This design was run with a modified .lib file in place of the original IHP SG13G2 PDK's. Gate delays, capacitances and power were changed (see the excerpt below), so these are not the results of the original IHP SG13G2. The PDK's .lef, .gds and wire RC files are unchanged.

## src/rtl/add_sub_pipeline.sv

```systemverilog
// rtl/add_sub_pipeline.sv - two-stage elastic add/subtract unit around a carry-bypass adder
// Operand stage conditions B/carry for subtract; result stage registers sum and CF/OF/ZF/NF.

module carry_bypass_adder #(
  parameter int DATA_WIDTH = 16,
  parameter int BLOCK_SIZE = 4
) (
  input  logic [DATA_WIDTH-1:0] a_i,
  input  logic [DATA_WIDTH-1:0] b_i,
  input  logic                  cin_i,
  output logic [DATA_WIDTH-1:0] s_o,
  output logic                  cout_o,
  output logic                  of_o
);
  localparam int NUM_BLOCKS = DATA_WIDTH / BLOCK_SIZE;

  logic blk_c;
  logic rc;
  logic prop;
  logic c_msb;

  // Each block ripples internally; a fully propagating block forwards its carry-in directly.
  always_comb begin
    blk_c = cin_i;
    s_o   = '0;
    c_msb = 1'b0;
    rc    = 1'b0;
    prop  = 1'b0;
    for (int k = 0; k < NUM_BLOCKS; k++) begin
      rc   = blk_c;
      prop = 1'b1;
      for (int j = 0; j < BLOCK_SIZE; j++) begin
        if (k * BLOCK_SIZE + j == DATA_WIDTH - 1) c_msb = rc;
        s_o[k*BLOCK_SIZE+j] = a_i[k*BLOCK_SIZE+j] ^ b_i[k*BLOCK_SIZE+j] ^ rc;
        rc   = (a_i[k*BLOCK_SIZE+j] & b_i[k*BLOCK_SIZE+j]) |
               ((a_i[k*BLOCK_SIZE+j] ^ b_i[k*BLOCK_SIZE+j]) & rc);
        prop = prop & (a_i[k*BLOCK_SIZE+j] ^ b_i[k*BLOCK_SIZE+j]);
      end
      blk_c = prop ? blk_c : rc;
    end
    cout_o = blk_c;
    of_o   = c_msb ^ blk_c;
  end
endmodule

module add_sub_pipeline #(
  parameter int DATA_WIDTH = 16,
  parameter int BLOCK_SIZE = 4
) (
  input  logic                  clk_i,
  input  logic                  rst_ni,
  input  logic                  in_valid_i,
  output logic                  in_ready_o,
  input  logic [DATA_WIDTH-1:0] in_a_i,
  input  logic [DATA_WIDTH-1:0] in_b_i,
  input  logic                  in_op_i,
  input  logic                  in_cin_i,
  output logic                  out_valid_o,
  input  logic                  out_ready_i,
  output logic [DATA_WIDTH-1:0] out_s_o,
  output logic                  out_cf_o,
  output logic                  out_of_o,
  output logic                  out_zf_o,
  output logic                  out_nf_o
);
  logic [DATA_WIDTH-1:0] a1_q, a1_d, b1_q, b1_d;
  logic                  c1_q, c1_d, s1_valid_q, s1_valid_d;
  logic [DATA_WIDTH-1:0] s_q, s_d;
  logic                  cf_q, cf_d, of_q, of_d, zf_q, zf_d, nf_q, nf_d;
  logic                  s2_valid_q, s2_valid_d;

  logic                  s2_free, s1_advance, accept;
  logic [DATA_WIDTH-1:0] sum;
  logic                  sum_cf, sum_of;

  assign s2_free    = !s2_valid_q || out_ready_i;
  assign s1_advance = s1_valid_q && s2_free;
  assign in_ready_o = !s1_valid_q || s2_free;
  assign accept     = in_valid_i && in_ready_o;

  carry_bypass_adder #(
    .DATA_WIDTH(DATA_WIDTH),
    .BLOCK_SIZE(BLOCK_SIZE)
  ) u_adder (
    .a_i   (a1_q),
    .b_i   (b1_q),
    .cin_i (c1_q),
    .s_o   (sum),
    .cout_o(sum_cf),
    .of_o  (sum_of)
  );

  // Subtract is A + ~B + ~borrow, so both B and the carry-in are inverted here.
  always_comb begin
    a1_d       = a1_q;
    b1_d       = b1_q;
    c1_d       = c1_q;
    s1_valid_d = s1_valid_q;
    if (accept) begin
      a1_d       = in_a_i;
      b1_d       = in_op_i ? ~in_b_i : in_b_i;
      c1_d       = in_op_i ? ~in_cin_i : in_cin_i;
      s1_valid_d = 1'b1;
    end else if (s1_advance) begin
      s1_valid_d = 1'b0;
    end
  end

  always_comb begin
    s_d        = s_q;
    cf_d       = cf_q;
    of_d       = of_q;
    zf_d       = zf_q;
    nf_d       = nf_q;
    s2_valid_d = s2_valid_q;
    if (s1_advance) begin
      s_d        = sum;
      cf_d       = sum_cf;
      of_d       = sum_of;
      zf_d       = (sum == '0);
      nf_d       = sum[DATA_WIDTH-1];
      s2_valid_d = 1'b1;
    end else if (out_ready_i) begin
      s2_valid_d = 1'b0;
    end
  end

  always_ff @(posedge clk_i or negedge rst_ni) begin
    if (!rst_ni) begin
      a1_q       <= '0;
      b1_q       <= '0;
      c1_q       <= 1'b0;
      s1_valid_q <= 1'b0;
      s_q        <= '0;
      cf_q       <= 1'b0;
      of_q       <= 1'b0;
      zf_q       <= 1'b0;
      nf_q       <= 1'b0;
      s2_valid_q <= 1'b0;
    end else begin
      a1_q       <= a1_d;
      b1_q       <= b1_d;
      c1_q       <= c1_d;
      s1_valid_q <= s1_valid_d;
      s_q        <= s_d;
      cf_q       <= cf_d;
      of_q       <= of_d;
      zf_q       <= zf_d;
      nf_q       <= nf_d;
      s2_valid_q <= s2_valid_d;
    end
  end

  assign out_valid_o = s2_valid_q;
  assign out_s_o     = s_q;
  assign out_cf_o    = cf_q;
  assign out_of_o    = of_q;
  assign out_zf_o    = zf_q;
  assign out_nf_o    = nf_q;
endmodule

```

## config.mk

```make
export PLATFORM = ihp-sg13g2
export DESIGN_NAME = add_sub_pipeline
export DESIGN_NICKNAME = d
export VERILOG_FILES = /design/src/rtl/add_sub_pipeline.sv
export SDC_FILE = /design/constraint.sdc
export NUM_CORES = 1
export LEC_CHECK = 0
export BUFFER_PORTS_ARGS = -buffer_cell sg13g2_buf_4
export CAP_MARGIN = 20
export CORE_ASPECT_RATIO = 0.8
export CORE_MARGIN = 22
export CORE_UTILIZATION = 60
export CTS_BUF_LIST = sg13g2_buf_8
export DETAILED_ROUTE_END_ITERATION = 10
export LIB_FILES = /design/modified/sg13g2_stdcell_typ_1p20V_25C.lib
export PLACE_DENSITY_LB_ADDON = 0.2
export SLEW_MARGIN = 20
export SYNTH_ARGS = -nofsm -noshare
export SYNTH_HDL_FRONTEND = slang
export SYNTH_SLANG_ARGS = --single-unit
export TNS_END_PERCENT = 1
```

## constraint.sdc

```tcl
create_clock -name clk_i -period 1.94 [get_ports clk_i]
set_clock_uncertainty 0.2 [all_clocks]
set_input_delay 0.582 -clock clk_i [delete_from_list [all_inputs] [get_ports clk_i]]
set_output_delay 0.582 -clock clk_i [all_outputs]
set_load 0.02 [all_outputs]
```

## ihp-sg13g2_excerpts/config.mk

```make
# From ihp-sg13g2/config.mk (excerpt)
# A value set with ?= is a default, which the design's own settings replace.
export DONT_USE_CELLS += \
sg13g2_lgcp_1 \
sg13g2_sighold \
sg13g2_slgcp_1 \
sg13g2_dfrbp_2
export IO_PLACER_V ?= Metal2
export IO_PLACER_H ?= Metal3
export MIN_ROUTING_LAYER    ?= Metal2
export MAX_ROUTING_LAYER    ?= Metal5
```

## ihp-sg13g2_excerpts/tech.lef

```lef
# From ihp-sg13g2/lef/sg13g2_tech.lef (excerpt)
LAYER Metal2
  TYPE ROUTING ;
  DIRECTION VERTICAL ;
  PITCH 0.48 ;
  WIDTH 0.20 ;
END Metal2
LAYER Metal3
  TYPE ROUTING ;
  DIRECTION HORIZONTAL ;
  PITCH 0.42 ;
  WIDTH 0.20 ;
END Metal3
LAYER Metal4
  TYPE ROUTING ;
  DIRECTION VERTICAL ;
  PITCH 0.48 ;
  WIDTH 0.20 ;
END Metal4
LAYER Metal5
  TYPE ROUTING ;
  DIRECTION HORIZONTAL ;
  PITCH 0.42 ;
  WIDTH 0.20 ;
END Metal5
# From ihp-sg13g2/lef/sg13g2_stdcell.lef (excerpt)
SITE CoreSite
  CLASS CORE ;
  SIZE 0.48 BY 3.78 ;
END CoreSite
```

## ihp-sg13g2_excerpts/setRC.tcl

```tcl
# From ihp-sg13g2/setRC.tcl (excerpt)
# kohm/um and pF/um, for estimates until the routed wires are extracted.
set_layer_rc -layer Metal2 -resistance 2.53519E-03 -capacitance 1.69121E-04
set_layer_rc -layer Metal3 -resistance 1.54329E-03 -capacitance 1.82832E-04
set_layer_rc -layer Metal4 -resistance 6.31424E-04 -capacitance 1.66454E-04
set_layer_rc -layer Metal5 -resistance 6.84051E-04 -capacitance 8.57431E-05
set_wire_rc -signal -resistance 2.07259E-03 -capacitance 1.73072E-04
set_wire_rc -clock -resistance 2.48603E-03 -capacitance 1.44812E-04
```

## ihp-sg13g2_excerpts/modified/cells.lib

```liberty
/* modified .lib: these are not the original PDK's values */
/* Excerpt of the modified library that the flow read. It holds, for a selection of cell families,
   the type with the most instances after synthesis of the first run. Some cells of the worst setup
   path after layout of the first run are included. Some of that path's arcs have their delay table,
   with only the index points near the path's slews and loads. Of an arc's conditions, only those
   that set its delay on the path are kept. Further tables are examples, with their first few index
   points only. Other cells, attributes and tables are omitted. */
/* /design/modified/sg13g2_stdcell_typ_1p20V_25C.lib (modified) */
library (sg13g2_stdcell_typ_1p20V_25C) {
  delay_model : table_lookup;
  capacitive_load_unit (1,pf);
  leakage_power_unit : "1pW";
  time_unit : "1ns";
  voltage_unit : "1V";
  nom_voltage : 1.2;
  power_lut_template (POWER_7x7ds1) {
    variable_1 : input_transition_time;
    variable_2 : total_output_net_capacitance;
  }
  lu_table_template (TIMING_DELAY_7x7ds1) {
    variable_1 : input_net_transition;
    variable_2 : total_output_net_capacitance;
  }
  power_lut_template (passive_POWER_7x1ds1) {
    variable_1 : input_transition_time;
  }
  cell (sg13g2_a21oi_1) {
    area : 9.072;
    cell_leakage_power : 52.6594;
    pin (Y) {
      direction : "output";
      function : "!((A1*A2)+B1)";
    }
    pin (A1) {
      direction : "input";
      capacitance : 0.00382768;
    }
    pin (A2) {
      direction : "input";
      capacitance : 0.00387285;
    }
    pin (B1) {
      direction : "input";
      capacitance : 0.00365543;
    }
  }
  cell (sg13g2_a221oi_1) {
    area : 14.5152;
    pin (Y) {
      direction : "output";
      function : "!((A1*A2)+(B1*B2)+C1)";
      timing () {
        related_pin : "A1";
        timing_sense : negative_unate;
        timing_type : combinational;
        when : "(A2 * B1 * !B2 * !C1)";
        cell_rise (TIMING_DELAY_7x7ds1) {
          index_1 ("0.0186, 0.0966, 0.174");
          index_2 ("0.0234, 0.039, 0.0648");
          values ( \
            "0.208998, 0.302546, 0.45675", \
            "0.229704, 0.323485, 0.478451", \
            "0.245312, 0.339292, 0.494136" \
          );
        }
      }
    }
    pin (A1) {
      direction : "input";
      capacitance : 0.00376752;
    }
    pin (A2) {
      direction : "input";
      capacitance : 0.00381314;
    }
    pin (B1) {
      direction : "input";
      capacitance : 0.00371415;
    }
    pin (B2) {
      direction : "input";
      capacitance : 0.00383615;
    }
    pin (C1) {
      direction : "input";
      capacitance : 0.00362699;
    }
  }
  cell (sg13g2_and2_1) {
    area : 9.072;
    cell_leakage_power : 99.0792;
    pin (X) {
      direction : "output";
      function : "(A*B)";
      timing () {
        related_pin : "A";
        timing_sense : positive_unate;
        timing_type : combinational;
        cell_rise (TIMING_DELAY_7x7ds1) {
          index_1 ("0.0186, 0.0966");
          index_2 ("0.001, 0.0234, 0.039");
          values ( \
            "0.0570158, 0.116171, 0.153755", \
            "0.084699, 0.144691, 0.18221" \
          );
        }
      }
    }
    pin (A) {
      direction : "input";
      capacitance : 0.00294937;
    }
    pin (B) {
      direction : "input";
      capacitance : 0.0029419;
    }
  }
  cell (sg13g2_buf_1) {
    area : 7.2576;
    cell_leakage_power : 61.7775;
    pin (X) {
      direction : "output";
      function : "A";
      timing () {
        related_pin : "A";
        timing_sense : positive_unate;
        timing_type : combinational;
        cell_rise (TIMING_DELAY_7x7ds1) {
          index_1 ("0.0186, 0.0966");
          index_2 ("0.001, 0.0234, 0.039");
          values ( \
            "0.053677, 0.12454, 0.171602", \
            "0.0896122, 0.161166, 0.208305" \
          );
        }
      }
    }
    pin (A) {
      direction : "input";
      capacitance : 0.00210495;
    }
  }
  cell (sg13g2_dfrbpq_1) {
    area : 48.9888;
    cell_leakage_power : 377.782;
    pin (Q) {
      direction : "output";
      function : "IQ";
      timing () {
        related_pin : "CLK";
        timing_sense : non_unate;
        timing_type : rising_edge;
        cell_fall (TIMING_DELAY_7x7ds1) {
          index_1 ("0.0186, 0.0966");
          index_2 ("0.0234, 0.039");
          values ( \
            "0.127562, 0.148676", \
            "0.15058, 0.171778" \
          );
        }
      }
    }
    pin (CLK) {
      direction : "input";
      capacitance : 0.00265889;
      internal_power () {
        rise_power (passive_POWER_7x1ds1) {
          index_1 ("0.0186, 0.0966");
          values ( \
            "0.0151341, 0.0146049" \
          );
        }
      }
    }
    pin (D) {
      direction : "input";
      capacitance : 0.00136284;
    }
    pin (RESET_B) {
      direction : "input";
      capacitance : 0.00488319;
    }
    ff (IQ,IQN) {
      clear : "RESET_B'";
      clocked_on : "CLK";
      next_state : "D";
    }
  }
  cell (sg13g2_inv_1) {
    area : 5.4432;
    cell_leakage_power : 54.1828;
    pin (Y) {
      direction : "output";
      function : "!(A)";
      timing () {
        related_pin : "A";
        timing_sense : negative_unate;
        timing_type : combinational;
        cell_rise (TIMING_DELAY_7x7ds1) {
          index_1 ("0.0186, 0.0966");
          index_2 ("0.001, 0.0234");
          values ( \
            "0.0160405, 0.0662196", \
            "0.0310701, 0.0993556" \
          );
        }
      }
    }
    pin (A) {
      direction : "input";
      capacitance : 0.00375636;
    }
  }
  cell (sg13g2_mux2_1) {
    area : 18.144;
    cell_leakage_power : 123.169;
    pin (X) {
      direction : "output";
      function : "(!S*A0)+(S*A1)";
      timing () {
        related_pin : "A0";
        timing_sense : positive_unate;
        timing_type : combinational;
        cell_rise (TIMING_DELAY_7x7ds1) {
          index_1 ("0.0186, 0.0966, 0.174");
          index_2 ("0.001, 0.0234, 0.039");
          values ( \
            "0.0590995, 0.111927, 0.145133", \
            "0.0856657, 0.138743, 0.172021", \
            "0.103744, 0.157489, 0.190874" \
          );
        }
      }
    }
    pin (A0) {
      direction : "input";
      capacitance : 0.00311422;
    }
    pin (A1) {
      direction : "input";
      capacitance : 0.00323076;
    }
    pin (S) {
      direction : "input";
      capacitance : 0.00565635;
    }
  }
  cell (sg13g2_nand2_1) {
    area : 7.2576;
    cell_leakage_power : 34.9356;
    pin (Y) {
      direction : "output";
      function : "!(A*B)";
    }
    pin (A) {
      direction : "input";
      capacitance : 0.00274163;
    }
    pin (B) {
      direction : "input";
      capacitance : 0.00282921;
    }
  }
  cell (sg13g2_nand3_1) {
    area : 9.072;
    pin (Y) {
      direction : "output";
      function : "!(A*B*C)";
      timing () {
        related_pin : "B";
        timing_sense : negative_unate;
        timing_type : combinational;
        cell_fall (TIMING_DELAY_7x7ds1) {
          index_1 ("0.0186, 0.0966, 0.174");
          index_2 ("0.001, 0.0234, 0.039");
          values ( \
            "0.0549142, 0.194302, 0.290093", \
            "0.0816799, 0.229757, 0.326031", \
            "0.09933, 0.262249, 0.360204" \
          );
        }
      }
    }
    pin (A) {
      direction : "input";
      capacitance : 0.00273578;
    }
    pin (B) {
      direction : "input";
      capacitance : 0.00285902;
    }
    pin (C) {
      direction : "input";
      capacitance : 0.00283021;
    }
  }
  cell (sg13g2_nor2_1) {
    area : 7.2576;
    cell_leakage_power : 63.0219;
    pin (Y) {
      direction : "output";
      function : "!(A+B)";
    }
    pin (A) {
      direction : "input";
      capacitance : 0.00304068;
    }
    pin (B) {
      direction : "input";
      capacitance : 0.00291906;
    }
  }
  cell (sg13g2_nor4_2) {
    area : 21.7728;
    pin (Y) {
      direction : "output";
      function : "!(A+B+C+D)";
      timing () {
        related_pin : "B";
        timing_sense : negative_unate;
        timing_type : combinational;
        cell_rise (TIMING_DELAY_7x7ds1) {
          index_1 ("0.0186, 0.0966");
          index_2 ("0.001, 0.0468");
          values ( \
            "0.0776735, 0.278283", \
            "0.0961936, 0.297773" \
          );
        }
      }
    }
    pin (A) {
      direction : "input";
      capacitance : 0.00575888;
    }
    pin (B) {
      direction : "input";
      capacitance : 0.00571716;
    }
    pin (C) {
      direction : "input";
      capacitance : 0.00567206;
    }
    pin (D) {
      direction : "input";
      capacitance : 0.00553397;
    }
  }
  cell (sg13g2_o21ai_1) {
    area : 9.072;
    cell_leakage_power : 100.046;
    pin (Y) {
      direction : "output";
      function : "!((A1+A2)*B1)";
      timing () {
        related_pin : "A1";
        timing_sense : negative_unate;
        timing_type : combinational;
        cell_rise (TIMING_DELAY_7x7ds1) {
          index_1 ("0.0186, 0.0966");
          index_2 ("0.001, 0.0234");
          values ( \
            "0.0427786, 0.143121", \
            "0.0610229, 0.16386" \
          );
        }
      }
      internal_power () {
        related_pin : "B1";
        rise_power (POWER_7x7ds1) {
          index_1 ("0.0186, 0.0966");
          index_2 ("0.001, 0.0234, 0.039");
          values ( \
            "0.00172614, 0.00224959, 0.00224182", \
            "0.00156982, 0.00200902, 0.00204874" \
          );
        }
      }
    }
    pin (A1) {
      direction : "input";
      capacitance : 0.00455159;
    }
    pin (A2) {
      direction : "input";
      capacitance : 0.00450981;
    }
    pin (B1) {
      direction : "input";
      capacitance : 0.004333;
    }
  }
  cell (sg13g2_or2_1) {
    area : 9.072;
    cell_leakage_power : 102.257;
    pin (X) {
      direction : "output";
      function : "(A+B)";
      timing () {
        related_pin : "A";
        timing_sense : positive_unate;
        timing_type : combinational;
        cell_fall (TIMING_DELAY_7x7ds1) {
          index_1 ("0.0186, 0.0966");
          index_2 ("0.001, 0.0234");
          values ( \
            "0.0899465, 0.152655", \
            "0.118425, 0.181931" \
          );
        }
      }
    }
    pin (A) {
      direction : "input";
      capacitance : 0.00298719;
    }
    pin (B) {
      direction : "input";
      capacitance : 0.00277952;
    }
  }
  cell (sg13g2_xnor2_1) {
    area : 14.5152;
    cell_leakage_power : 103.227;
    pin (Y) {
      direction : "output";
      function : "!(A^B)";
      timing () {
        related_pin : "A";
        timing_sense : non_unate;
        timing_type : combinational;
        cell_rise (TIMING_DELAY_7x7ds1) {
          index_1 ("0.0186, 0.0966, 0.174");
          index_2 ("0.001, 0.0234, 0.039");
          values ( \
            "0.042429, 0.145404, 0.215551", \
            "0.0639115, 0.170495, 0.240926", \
            "0.0772568, 0.192166, 0.263206" \
          );
        }
      }
      internal_power () {
        related_pin : "B";
        rise_power (POWER_7x7ds1) {
          index_1 ("0.0186, 0.0966");
          index_2 ("0.001, 0.0234, 0.039");
          values ( \
            "0.0070001, 0.00697101, 0.00681219", \
            "0.00670337, 0.00684211, 0.00680839" \
          );
        }
      }
    }
    pin (A) {
      direction : "input";
      capacitance : 0.00640884;
    }
    pin (B) {
      direction : "input";
      capacitance : 0.00580067;
    }
  }
}
```

Results with the modified .lib:
# Cells and area after synthesis of the first run, for the excerpt's cell types
[synth_cell_usage]
columns = ["cell", "n", "area_um2"]
rows = [
  ["dfrbpq_1", 54, 2645.4],
  ["o21ai_1", 45, 408.2],
  ["nand2_1", 44, 319.3],
  ["xnor2_1", 29, 420.9],
  ["nor2_1", 26, 188.7],
  ["mux2_1", 22, 399.2],
  ["a21oi_1", 22, 199.6],
  ["buf_1", 22, 159.7],
  ["nand3_1", 18, 163.3],
  ["inv_1", 15, 81.6],
  ["and2_1", 13, 117.9],
  ["a221oi_1", 7, 101.6],
  ["or2_1", 5, 45.4],
  ["nor4_2", 1, 21.8],
  ["types not in the excerpt (23)", 111, 1543.8],
  ["all cells", 434, 6816.5],
]

# Worst setup path after layout of the first run, arc by arc
# Extracted parasitics: loads include the wires, and delays are computed at the effective capacitance, not at the whole load.
[layout_path_start]
path_kind = "register to register"
launch_clk_at_ns = 0.1947
[layout_arcs]
columns = ["cell", "arc", "edges", "input_wire_delay_ns", "input_slew_ns", "fanout", "output_load_pF", "arc_delay_ns"]
rows = [
  ["dfrbpq_1", "CLK to Q", "rise to fall", 0.0000, 0.0348, 7, 0.0361, 0.1494],
  ["o21ai_1", "A1 to Y", "fall to rise", 0.0001, 0.0706, 2, 0.0143, 0.1152],
  ["a221oi_1", "B1 to Y", "rise to fall", 0.0002, 0.1104, 2, 0.0120, 0.0912],
  ["or2_1", "A to X", "fall to fall", 0.0002, 0.0764, 2, 0.0122, 0.1426],
  ["a221oi_1", "A1 to Y", "fall to rise", 0.0001, 0.0531, 7, 0.0353, 0.2895],
  ["nor3_1", "B to Y", "rise to fall", 0.0007, 0.3329, 2, 0.0120, 0.1109],
  ["nor4_2", "B to Y", "fall to rise", 0.0001, 0.0764, 4, 0.0163, 0.1587],
  ["nand3_1", "B to Y", "rise to fall", 0.0002, 0.1400, 3, 0.0142, 0.1834],
  ["nand4_1", "C to Y", "fall to rise", 0.0001, 0.1498, 1, 0.0063, 0.1011],
  ["nand4_1", "C to Y", "rise to fall", 0.0001, 0.0724, 1, 0.0020, 0.1084],
]
[layout_path_end]
arrival_time_ns = 1.6468
required_time_ns = 1.8574
slack_ns = 0.2106

Results with the modified .lib:
==> results of run 1 <==
final cells by class:
class	count	area (um^2)
Timing Repair Buffer	99	1220
Clock buffer	9	212
Inverter	15	81.6
Sequential cell	54	2650
Multi-Input combinational cell	318	3430
Fill cell	545	3650
Clock inverter	2	10.9
critical path, cell delays in order, from the launching register on:
cell and delay (ns):
sg13g2_dfrbpq_1 0.15, sg13g2_o21ai_1 0.12, sg13g2_a221oi_1 0.09, sg13g2_or2_1 0.14, sg13g2_a221oi_1 0.29, sg13g2_nor3_1 0.11, sg13g2_nor4_2 0.16, sg13g2_nand3_1 0.18
sg13g2_nand4_1 0.10, sg13g2_nand4_1 0.11
through the flow:
stage / instances / hold WS [ns]
floorplan: 434 / -0.00357
global placement: 480 / -0.0186
detailed placement: 480 / -0.0130
CTS: 497 / 0.000539
global route: 497 / 0.0168
finish: 497 / -0.00263
flip-flops by register name, indices dropped and copies added (netlist names):
register     count
out_valid_o      1
s1_valid_q       1
out_cf_o         1
c1_q             1
out_s_o         16
out_zf_o         1
b1_q            16
a1_q            16
out_of_o         1
path summary, 6_finish.rpt:
check	endpoint	slack (ns)	start
min	out_s_o[2]$_DFFE_PN0P_	-0.003	out_s_o[2]$_DFFE_PN0P_
min in group asynchronous	b1_q[15]$_DFFE_PN0P_	0.36	rst_ni
max in group asynchronous	out_s_o[3]$_DFFE_PN0P_	0.76	rst_ni
max reg2reg	out_cf_o$_DFFE_PN0P_	0.21	a1_q[0]$_DFFE_PN0P_
min reg2reg	out_s_o[2]$_DFFE_PN0P_	-0.003	out_s_o[2]$_DFFE_PN0P_
max	out_cf_o$_DFFE_PN0P_	0.21	a1_q[0]$_DFFE_PN0P_
where the power goes:
part,internal [mW],switching [mW]
Sequential,2.55,0.189
Clock,0.391,0.261
Combinational,0.723,0.732
Total,3.66,1.18
cells by family (layout without fill, tap and decap cells):
group	Yosys count	in the layout	synth area share, %
AND/OR/NAND/NOR	157	157	20.6
flip-flops	54	54	38.8
multiplexers	25	25	6.73
AO/OA/AOI/OAI	91	91	13.5
XOR/XNOR	45	45	9.58
buffers and inverters	62	125	10.8
metal layers:
layer   vias up  part of all wire [%]
Metal1     1636                     -
Metal2     1436                    48
Metal3       51                    50
Metal4        2                   1.9
Metal5        -                 0.087
cells in the mapped netlist (3+ instances only):
cell             instances  area share [%]
sg13g2_or2_1             5            0.67
sg13g2_nand2_1          44             4.7
sg13g2_buf_2             3            0.40
sg13g2_buf_4             8             1.7
sg13g2_xnor2_1          29             6.2
sg13g2_buf_8            13             4.5
sg13g2_nor3_1           11             1.5
sg13g2_a21oi_1          22             2.9
sg13g2_and2_1           13             1.7
sg13g2_nand2b_1          8             1.1
sg13g2_nand4_1           7             1.1
sg13g2_inv_1            15             1.2
sg13g2_a221oi_1          7             1.5
sg13g2_mux2_2            3            0.88
sg13g2_mux2_1           22             5.9
sg13g2_nor4_1            3            0.48
sg13g2_or3_1             4            0.75
sg13g2_o21ai_1          45             6.0
sg13g2_nand3b_1          3            0.56
sg13g2_a22oi_1           6            0.95
sg13g2_buf_1            22             2.3
sg13g2_nand3_1          18             2.4
sg13g2_dfrbpq_1         54              39
sg13g2_a21o_1            8             1.5
sg13g2_xor2_1           16             3.4
sg13g2_nor2_1           26             2.8
sg13g2_and3_1            5            0.93
timing repair:
action,4_1_cts,5_1_grt
endpoints found under the hold margin,6,0
setup buffers,0,0
endpoints found under the setup margin,0,0
hold buffers,6,0
==> results.rst, run 1 <==
.. list-table::
   :header-rows: 1

   * - Metric
     - Value
   * - Result of the run
     - finished with violations
   * - Violations in the final reports
     - negative hold slack
   * - Maximum fanout along the worst path
     - 7
   * - Setup TNS after final layout
     - 0 ns
   * - # Max-Cap Violations
     - 0
   * - Placeable core area
     - 0.0112 mm^2
   * - Metal3 layer wire length in the routed design
     - roughly 6200 um
   * - Sequential area share after synthesis
     - around two fifths
   * - Endpoint required time on the critical path
     - 1.86 ns
   * - Post-placement setup slack
     - around 0.22 ns
   * - Pleak
     - 152 nW
   * - Number of placement rows
     - 25
   * - FMAX
     - slightly below 600 MHz
   * - Synth Cell Area
     - 0.00682 mm^2
   * - Syn-to-layout area delta
     - 11.5%
   * - Cell count after synthesis
     - 434
   * - Hold slack
     - -0.00263 ns
   * - Total setup violations reported at the end of the flow
     - 0
   * - Total half-perimeter wirelength after legalization and detailed placement
     - 10300 um
   * - RSZ-0062 raised after global routing
     - false
   * - Detailed-route vias per instance
     - 6.29
   * - Global-route track usage on Metal2
     - 18.1%
   * - Cell Area, Placed
     - 0.00728 mm^2
   * - Number of remaining DRC errors
     - 0
   * - Post-cts repair resize count
     - 0
   * - Worst Tran Pin Value
     - between 0.3 and 0.4 ns
   * - R2R depth
     - 9
   * - Maximum number of pins on one net before global-route repair
     - 9
   * - Max-fanout violation count
     - 0
   * - Worst IR drop on VDD
     - 9.63 mV
   * - Num CTS Buffers
     - 9
   * - Number of tap instances
     - 0
   * - Routed wire length per instance
     - 25.4 um
   * - Metal4 wirelength from detailed routing
     - 234 um
   * - Total design power
     - approximately 4.8 mW
   * - Total die area
     - 0.0227 mm^2
   * - Post-route standard cell area excluding fillers
     - 0.00760 mm^2
   * - Kind of capture point of the worst setup path
     - flip-flop
   * - Post-route clock period utilization
     - 89.1%
   * - Startpoint type of the worst setup path
     - flip-flop
   * - Final wirelength
     - 12600 um
   * - First-pass GRT wire length
     - just over 20000 um
   * - Final max-slew violation count
     - 0
   * - Clock transition at the registers of the reported paths
     - about 0.030 ns
   * - Shortest period the worst path allows
     - 1.73 ns
   * - Most common cell after layout, fill and taps aside
     - sg13g2_buf_4
   * - Number of primary I/O pins
     - 60
   * - Highest-count cells in the layout ignoring fill and taps
     - sg13g2_buf_4, sg13g2_dfrbpq_1, sg13g2_o21ai_1, sg13g2_nand2_1
   * - Overall die height
     - 139 um
   * - Count of cells along the worst hold path
     - 2
   * - Mean post-synth cell area
     - 15.7 um^2
   * - Worst Path Class, Setup
     - reg2reg
   * - Number of H-tree branching levels
     - 3
   * - Data arrival time of the critical path
     - 1.65 ns
   * - Metal2 layer wirelength in the final routing
     - between 6000 and 7000 um
   * - TritonCTS sink count
     - 54
   * - Fin nets
     - 535
   * - GR Layer Usage Metal3
     - a little over an eighth
   * - Die width
     - 163 um
   * - Core utilization of the finished layout
     - 67.6%
   * - Relative slew slack
     - 86.7%
   * - GR peak layer
     - Metal2
   * - Root Buffer
     - sg13g2_buf_8
   * - Starting Density
     - 60.6%
   * - Flop and latch count out of synthesis
     - 54
   * - GR Util All Layers
     - slightly below 8%
   * - Post-detailed-route count of antenna-violating nets
     - 0
   * - Number of antenna violations at the first check in global routing
     - 0
   * - Final critical-path setup slack
     - around 0.21 ns
   * - Total nets after synthesis
     - 472
   * - GRT Metal4 Usage
     - 0%
   * - Hold Crit Class
     - reg2reg
   * - Residual overflow from global routing
     - 0
   * - Diode count
     - 0
   * - CTS tree
     - done
   * - Yosys warns
     - 1
   * - Fraction of final layout cells sized beyond drive strength 1
     - 17.1%
   * - Max Buffers Root-to-Sink
     - 2
   * - Number of global-route vias before repair
     - approximately 3300
   * - Violation count after the first detailed-routing iteration
     - 153
   * - Most used flip-flop cell after synthesis
     - sg13g2_dfrbpq_1
   * - PortBufs
     - 59
   * - First-pass detailed-route iteration total
     - 4
   * - Number of unique standard cell types used by synthesis
     - 37
   * - Final Hold Fails
     - 1
   * - Total number of vias
     - ~3100
   * - PD cells
     - roughly 640 mW/mm^2
   * - Worst skew pair latency
     - about 0.19 ns
   * - GP Congestion
     - 0.529
Power figures use the tool's default switching activity.
==> run 2: changes to the inputs <==
--- a/config.mk
+++ b/config.mk
@@ -9,7 +9,7 @@
 export CAP_MARGIN = 20
 export CORE_ASPECT_RATIO = 0.8
 export CORE_MARGIN = 22
-export CORE_UTILIZATION = 60
+export CORE_UTILIZATION = 47
 export CTS_BUF_LIST = sg13g2_buf_8
 export DETAILED_ROUTE_END_ITERATION = 10
 export LIB_FILES = /design/modified/sg13g2_stdcell_typ_1p20V_25C.lib
Results with the modified .lib:
==> results.rst, run 2 (synthesis gave the netlist of run 1 again) <==
.. list-table::
   :header-rows: 1

   * - Metric
     - Value
   * - Result of the run
     - finished with violations
   * - Violations in the final reports
     - negative hold slack
   * - Post-cts repair resize count
     - 0
   * - Violation count after the first detailed-routing iteration
     - 144
   * - Worst Tran Pin Value
     - between 0.3 and 0.4 ns
   * - Total die area
     - around 0.027 mm^2
   * - Starting Density
     - 47.9%
   * - Total design power
     - 4.90 mW
   * - Kind of capture point of the worst setup path
     - flip-flop
   * - Syn-to-layout area delta
     - 13.5%
   * - Fraction of final layout cells sized beyond drive strength 1
     - 17.7%
   * - GRT Metal4 Usage
     - 0%
   * - PortBufs
     - 59
   * - Data arrival time of the critical path
     - 1.66 ns
   * - Root Buffer
     - sg13g2_buf_8
   * - Sw power
     - approximately 1.2 mW
   * - Clock transition at the registers of the reported paths
     - roughly 0.03 ns
   * - Global-route track usage on Metal2
     - between 10% and 20%
   * - Final max-slew violation count
     - 0
   * - Combinational cell fraction of total power
     - 30.6%
   * - Final Hold Fails
     - 3
   * - Total number of vias
     - 3144
   * - Worst Path Class, Setup
     - reg2reg
   * - Number of primary I/O pins
     - 60
   * - Endpoint required time on the critical path
     - 1.85 ns
   * - Fillers
     - 817
   * - Total setup violations reported at the end of the flow
     - 0
   * - Number of remaining DRC errors
     - 0
   * - Setup TNS after final layout
     - 0 ns
   * - GR peak layer
     - Metal2
   * - Placeable core area
     - approximately 0.014 mm^2
   * - Number of global-route vias before repair
     - 3376
   * - Overall die height
     - 152 um
   * - Relative slew slack
     - between 80 and 90%
   * - Most common cell after layout, fill and taps aside
     - sg13g2_buf_4
   * - Hold Crit Class
     - reg2reg
   * - Number of H-tree branching levels
     - 3
   * - GR Layer Usage Metal3
     - 12.8%
   * - GP Congestion
     - approximately 0.52
   * - Residual overflow from global routing
     - 0
   * - Critical path, cell by cell
     - o21ai_1 > a221oi_1 > or2_1 > a221oi_1 > nor3_1 > nor4_2 > nand3_1 > nand4_1 > nand4_1
   * - Number of antenna violations at the first check in global routing
     - 0
   * - Routed wire length per instance
     - approximately 26 um
   * - Die width
     - 179 um
   * - Number of tap instances
     - 0
   * - RSZ-0062 raised after global routing
     - false
   * - Num CTS Buffers
     - 9
   * - Maximum fanout along the worst path
     - 7
   * - Seq pwr share
     - between 50% and 60%
   * - First-pass GRT wire length
     - 20900 um
   * - Multi-input gate area
     - 0.00343 mm^2
   * - PD cells
     - 634 mW/mm^2
   * - Maximum number of pins on one net before global-route repair
     - 9
   * - Total half-perimeter wirelength after legalization and detailed placement
     - 10500 um
   * - Max Buffers Root-to-Sink
     - 2
   * - Pleak
     - 239 nW
   * - Internal
     - 3.71 mW
   * - Detailed-route vias per instance
     - 6.24
   * - Hold slack
     - -0.00222 ns
   * - Fin nets
     - 542
   * - Cell with the largest stage delay on the worst path
     - sg13g2_a221oi_1
   * - Startpoint type of the worst setup path
     - flip-flop
   * - TritonCTS sink count
     - 54
   * - Shortest period the worst path allows
     - 1.75 ns
   * - Storage element area
     - roughly 0.0026 mm^2
   * - Worst IR drop on VDD
     - 9.92 mV
   * - Core utilization of the finished layout
     - 54.4%
   * - Number of placement rows
     - 28
   * - GR Util All Layers
     - just under 7%
   * - Switching share of total power
     - 24.4%
   * - Post-route clock period utilization
     - 90.4%
   * - Clock network fraction of total power
     - a little over an eighth
   * - Worst skew pair latency
     - 0.19 ns
   * - FMAX
     - roughly 570 MHz
   * - # Max-Cap Violations
     - 0
   * - CTS tree
     - done
   * - Max-fanout violation count
     - 0
   * - First-pass detailed-route iteration total
     - 4
   * - Largest stage delay on the critical path
     - roughly 0.29 ns
   * - Final wirelength
     - 13100 um
   * - Post-detailed-route count of antenna-violating nets
     - 0
   * - Diode count
     - 0
   * - Highest-count cells in the layout ignoring fill and taps
     - sg13g2_buf_4, sg13g2_dfrbpq_1, sg13g2_o21ai_1, sg13g2_nand2_1, sg13g2_buf_1
-- run 2: cell count changes in the layout (fill, tap and decap cells not counted) --
cell / before / now
sg13g2_buf_8: 9 / 13
sg13g2_dlygate4sd3_1: 6 / 8
sg13g2_buf_1: 29 / 30
-- run 2: cell type report --
| cell class | instances | area share [%] |
|---|---|---|
| clock buffer | 9 | 2.74 |
| clock inverter | 2 | 0.141 |
| inverter | 15 | 1.06 |
| multi-input combinational | 318 | 44.4 |
| sequential | 54 | 34.2 |
| timing repair buffer | 106 | 17.5 |
-- run 2: routing by layer --
layer   routed length [um]  part of all wire, %  vias to the layer above
Metal1                   -                    -                     1654
Metal2                5950                   45                     1449
Metal3                6970                   53                       41
Metal4                 185                  1.4                        0
Metal5                   0                    0                        -
-- run 2: worst paths after layout --
path | startpoint | end | slack, ns | cells past startpoint
worst max-delay path | a1_q[0]$_DFFE_PN0P_ | out_cf_o$_DFFE_PN0P_ | 0.19 | 9
worst min-delay path | out_s_o[15]$_DFFE_PN0P_ | out_s_o[15]$_DFFE_PN0P_ | -0.002 | 2
min in group asynchronous | rst_ni | a1_q[15]$_DFFE_PN0P_ | 0.36 | 1
worst max register to register | a1_q[0]$_DFFE_PN0P_ | out_cf_o$_DFFE_PN0P_ | 0.19 | 9
max in group asynchronous | rst_ni | a1_q[2]$_DFFE_PN0P_ | 0.73 | 3
worst min register to register | out_s_o[15]$_DFFE_PN0P_ | out_s_o[15]$_DFFE_PN0P_ | -0.002 | 2
-- run 2: critical path, delay by kind of cell (launching register included) --
kind / cells / cell delay (ns)
AOI/OAI and AO/OA: 3 / 0.48
and+or+nand+nor: 6 / 0.82
DFF: 1 / 0.15
-- run 2: stage by stage --
step | setup WS (ns) | area (um^2) | instances | hold WS (ns)
5_1_grt | 0.00439 | 7730 | 504 | 0.0106
2_1_floorplan | 0.272 | 6820 | 434 | -0.00357
3_3_place_gp | 0.188 | 7350 | 481 | -0.0189
4_1_cts | 0.149 | 7710 | 500 | 0.000445
3_5_place_dp | 0.162 | 7350 | 481 | -0.0169
6_report | 0.187 | 7730 | 504 | -0.00222
-- run 2: repair_timing --
action                                  4_1_cts  5_1_grt
hold endpoints to repair                      8        0
endpoints found under the setup margin        0        1
setup buffers                                 0        4
hold buffers                                  8        0
-- run 2: power by group through the flow --
stage	Sequential (mW)	Clock, mW	Combinational [mW]
after floorplan	2.74	0	1.01
after global placement	2.76	0	1.36
after detailed placement	2.77	0	1.39
after CTS	2.74	0.674	1.50
after global routing	2.77	0.713	1.64
final	2.74	0.660	1.50
==> run 3: changes to the inputs <==
--- a/config.mk
+++ b/config.mk
@@ -10,8 +10,9 @@
 export CORE_ASPECT_RATIO = 0.8
 export CORE_MARGIN = 22
 export CORE_UTILIZATION = 47
-export CTS_BUF_LIST = sg13g2_buf_8
+export CTS_BUF_LIST = sg13g2_buf_16
 export DETAILED_ROUTE_END_ITERATION = 10
+export GPL_TIMING_DRIVEN = 0
 export LIB_FILES = /design/modified/sg13g2_stdcell_typ_1p20V_25C.lib
 export PLACE_DENSITY_LB_ADDON = 0.2
 export SLEW_MARGIN = 20
Results with the modified .lib:
==> results.rst, run 3 (synthesis gave the netlist of run 1 again) <==
.. list-table::
   :header-rows: 1

   * - Metric
     - Value
   * - Die width
     - roughly 180 um
   * - PortBufs
     - between 50 and 60
   * - Fin nets
     - 574
   * - Max Buffers Root-to-Sink
     - 2
   * - Number of antenna violations at the first check in global routing
     - 0
   * - TritonCTS sink count
     - 54
   * - Number of H-tree branching levels
     - 3
   * - CTS tree
     - done
   * - Number of placement rows
     - 28
   * - Relative slew slack
     - 88.0%
   * - Final critical-path setup slack
     - 0.101 ns
   * - Seq pwr share
     - 47.9%
   * - Total number of vias
     - 3252
   * - Routed wire length per instance
     - roughly 26 um
   * - Critical path, cell by cell
     - buf_4 > buf_1 > xor2_1 > nand4_1 > nand4_1 > a221oi_1 > buf_2 > and3_1 > nor4_1 > nor3_1 > and4_1 > a21o_1
   * - Detailed-route vias per instance
     - 6.07
   * - Total setup violations reported at the end of the flow
     - 0
   * - Residual overflow from global routing
     - 0
   * - Multi-input gate area
     - 0.00345 mm^2
   * - Number of primary I/O pins
     - 60
   * - Post-placement setup slack
     - 0.0355 ns
   * - Launching instance or port of the critical path
     - a1_q[5]$_DFFE_PN0P_
   * - # Max-Cap Violations
     - 0
   * - Cell with the largest stage delay on the worst path
     - sg13g2_nand4_1
   * - Number of tap instances
     - 0
   * - Total design power
     - 5.50 mW
   * - Post-route clock period utilization
     - 94.8%
   * - Internal
     - 4.23 mW
   * - Worst IR drop on VDD
     - 10.2 mV
   * - Starting Density
     - between 40% and 50%
   * - Hold Crit Class
     - reg2reg
   * - Highest-count cells in the layout ignoring fill and taps
     - sg13g2_buf_4, sg13g2_dfrbpq_1, sg13g2_o21ai_1, sg13g2_nand2_1, sg13g2_buf_1
   * - Root Buffer
     - sg13g2_buf_16
   * - Fraction of final layout cells sized beyond drive strength 1
     - 20.1%
   * - Number of global-route vias before repair
     - roughly 3400
   * - Core utilization of the finished layout
     - 59.1%
   * - Number of remaining DRC errors
     - 0
   * - Largest stage delay on the critical path
     - 0.21 ns
   * - Post-route standard cell area excluding fillers
     - 0.00841 mm^2
   * - Sw power
     - 1.27 mW
   * - Clock network fraction of total power
     - around 20%
   * - Overall die height
     - 152 um
   * - Highest metal layer with signal wires
     - Metal4
   * - Fillers
     - roughly 760
   * - Metal4 wirelength from detailed routing
     - 327 um
   * - Startpoint type of the worst setup path
     - flip-flop
   * - Total half-perimeter wirelength after legalization and detailed placement
     - 11100 um
   * - Pleak
     - between 200 and 250 nW
   * - Worst skew pair latency
     - 0.18 ns
   * - Total die area
     - roughly 0.027 mm^2
   * - Max-fanout violation count
     - 0
   * - FMAX
     - 544 MHz
   * - Placeable core area
     - around 0.014 mm^2
   * - Shortest period the worst path allows
     - 1.84 ns
   * - Storage element area
     - ~0.0026 mm^2
   * - Final max-slew violation count
     - 0
   * - Violation count after the first detailed-routing iteration
     - 167
   * - Maximum number of pins on one net before global-route repair
     - 9
   * - Hold slack
     - -0.00266 ns
   * - Final Hold Fails
     - 1
   * - Kind of capture point of the worst setup path
     - flip-flop
   * - Worst Tran Pin Value
     - 0.300 ns
   * - GP Congestion
     - 0.519
   * - Post-detailed-route count of antenna-violating nets
     - 0
   * - Metal2 layer wirelength in the final routing
     - between 6000 and 7000 um
   * - Most frequent CP cell
     - sg13g2_nand4_1
   * - Violations in the final reports
     - negative hold slack
   * - Cell Area, Placed
     - 0.00783 mm^2
   * - Launch point of the worst hold path
     - out_s_o[6]$_DFFE_PN0P_
   * - Syn-to-layout area delta
     - 23.4%
   * - GR Util All Layers
     - between 6 and 7%
   * - Data arrival time of the critical path
     - 1.75 ns
   * - Critical R2R Launch
     - a1_q[5]$_DFFE_PN0P_
   * - Switching share of total power
     - 23.1%
   * - First-pass GRT wire length
     - 21200 um
   * - Metal3 layer wire length in the routed design
     - 6860 um
   * - Combinational cell fraction of total power
     - 32.3%
   * - Endpoint required time on the critical path
     - about 1.9 ns
   * - Clock transition at the registers of the reported paths
     - roughly 0.030 ns
   * - Diode count
     - 0
   * - Final wirelength
     - 13800 um
   * - First-pass detailed-route iteration total
     - 4
   * - Result of the run
     - finished with violations
   * - PD cells
     - 654 mW/mm^2
   * - Worst Path Class, Setup
     - reg2reg
   * - Maximum fanout along the worst path
     - 8
   * - Num CTS Buffers
     - 9
   * - Most common cell after layout, fill and taps aside
     - sg13g2_buf_4
   * - Setup TNS after final layout
     - 0 ns
[run 3: cell types whose count changed in the layout (fill, tap and decap cells not counted), sizes merged]
cell / previous run / this run
buf: 107 / 139
[run 3: per-layer routing]
layer / GRT usage [%] / vias up
Metal1: - / 1719
Metal4: 0.0825 / 0
Metal3: 12.4 / 54
Metal2: 15.7 / 1479
Metal5: 0 / -
[run 3: worst max-delay path, delay by kind of cell, from the launching register on]
kind	cells	cell delay, ns
AOI/OAI and AO/OA	2	0.23
xor gates and xnor gates	1	0.13
DFF	1	0.10
and+or+nand+nor	6	0.73
buffers and inverters	3	0.39
[run 3: final cells by class]
cell class | instances | share of cell area (%)
Clock buffer | 9 | 4.85
Inverter | 15 | 0.971
Sequential cell | 54 | 31.4
Multi-Input combinational cell | 318 | 41.0
Timing Repair Buffer | 91 | 13.8
Buffer | 47 | 7.79
Clock inverter | 2 | 0.129
[run 3: path summary, 6_finish.rpt]
path | endpoint | cells after the start | slack, ns
setup / recovery | out_zf_o$_DFFE_PN0P_ | 12 | 0.10
hold / removal | out_s_o[6]$_DFFE_PN0P_ | 2 | -0.003
setup reg to reg | out_zf_o$_DFFE_PN0P_ | 12 | 0.10
hold reg to reg | out_s_o[6]$_DFFE_PN0P_ | 2 | -0.003
max in group asynchronous | c1_q$_DFFE_PN0P_ | 4 | 0.45
min in group asynchronous | b1_q[13]$_DFFE_PN0P_ | 3 | 0.72
[run 3: power groups by stage]
stage / sequential, mW / combinational (mW) / clock, mW
after floorplan: 2.74 / 1.01 / 0
after global placement: 2.65 / 1.59 / 0
after detailed placement: 2.66 / 1.65 / 0
after CTS: 2.64 / 1.76 / 1.11
after global routing: 2.65 / 1.92 / 1.14
final: 2.63 / 1.78 / 1.09
[run 3: timing repair]
| action | CTS | global route |
|---|---|---|
| endpoints found under the hold margin | 8 | 0 |
| gates resized for setup | 0 | 2 |
| hold buffers | 8 | 0 |
| setup buffers | 0 | 2 |
| endpoints found under the setup margin | 0 | 4 |
[run 3: per-stage QoR]
stage,std cells,hold slack [ns]
detailed placement,515,-0.0160
global route,536,0.0113
floorplan,434,-0.00357
CTS,534,0.0000637
finish,536,-0.00266
global placement,492,-0.0189
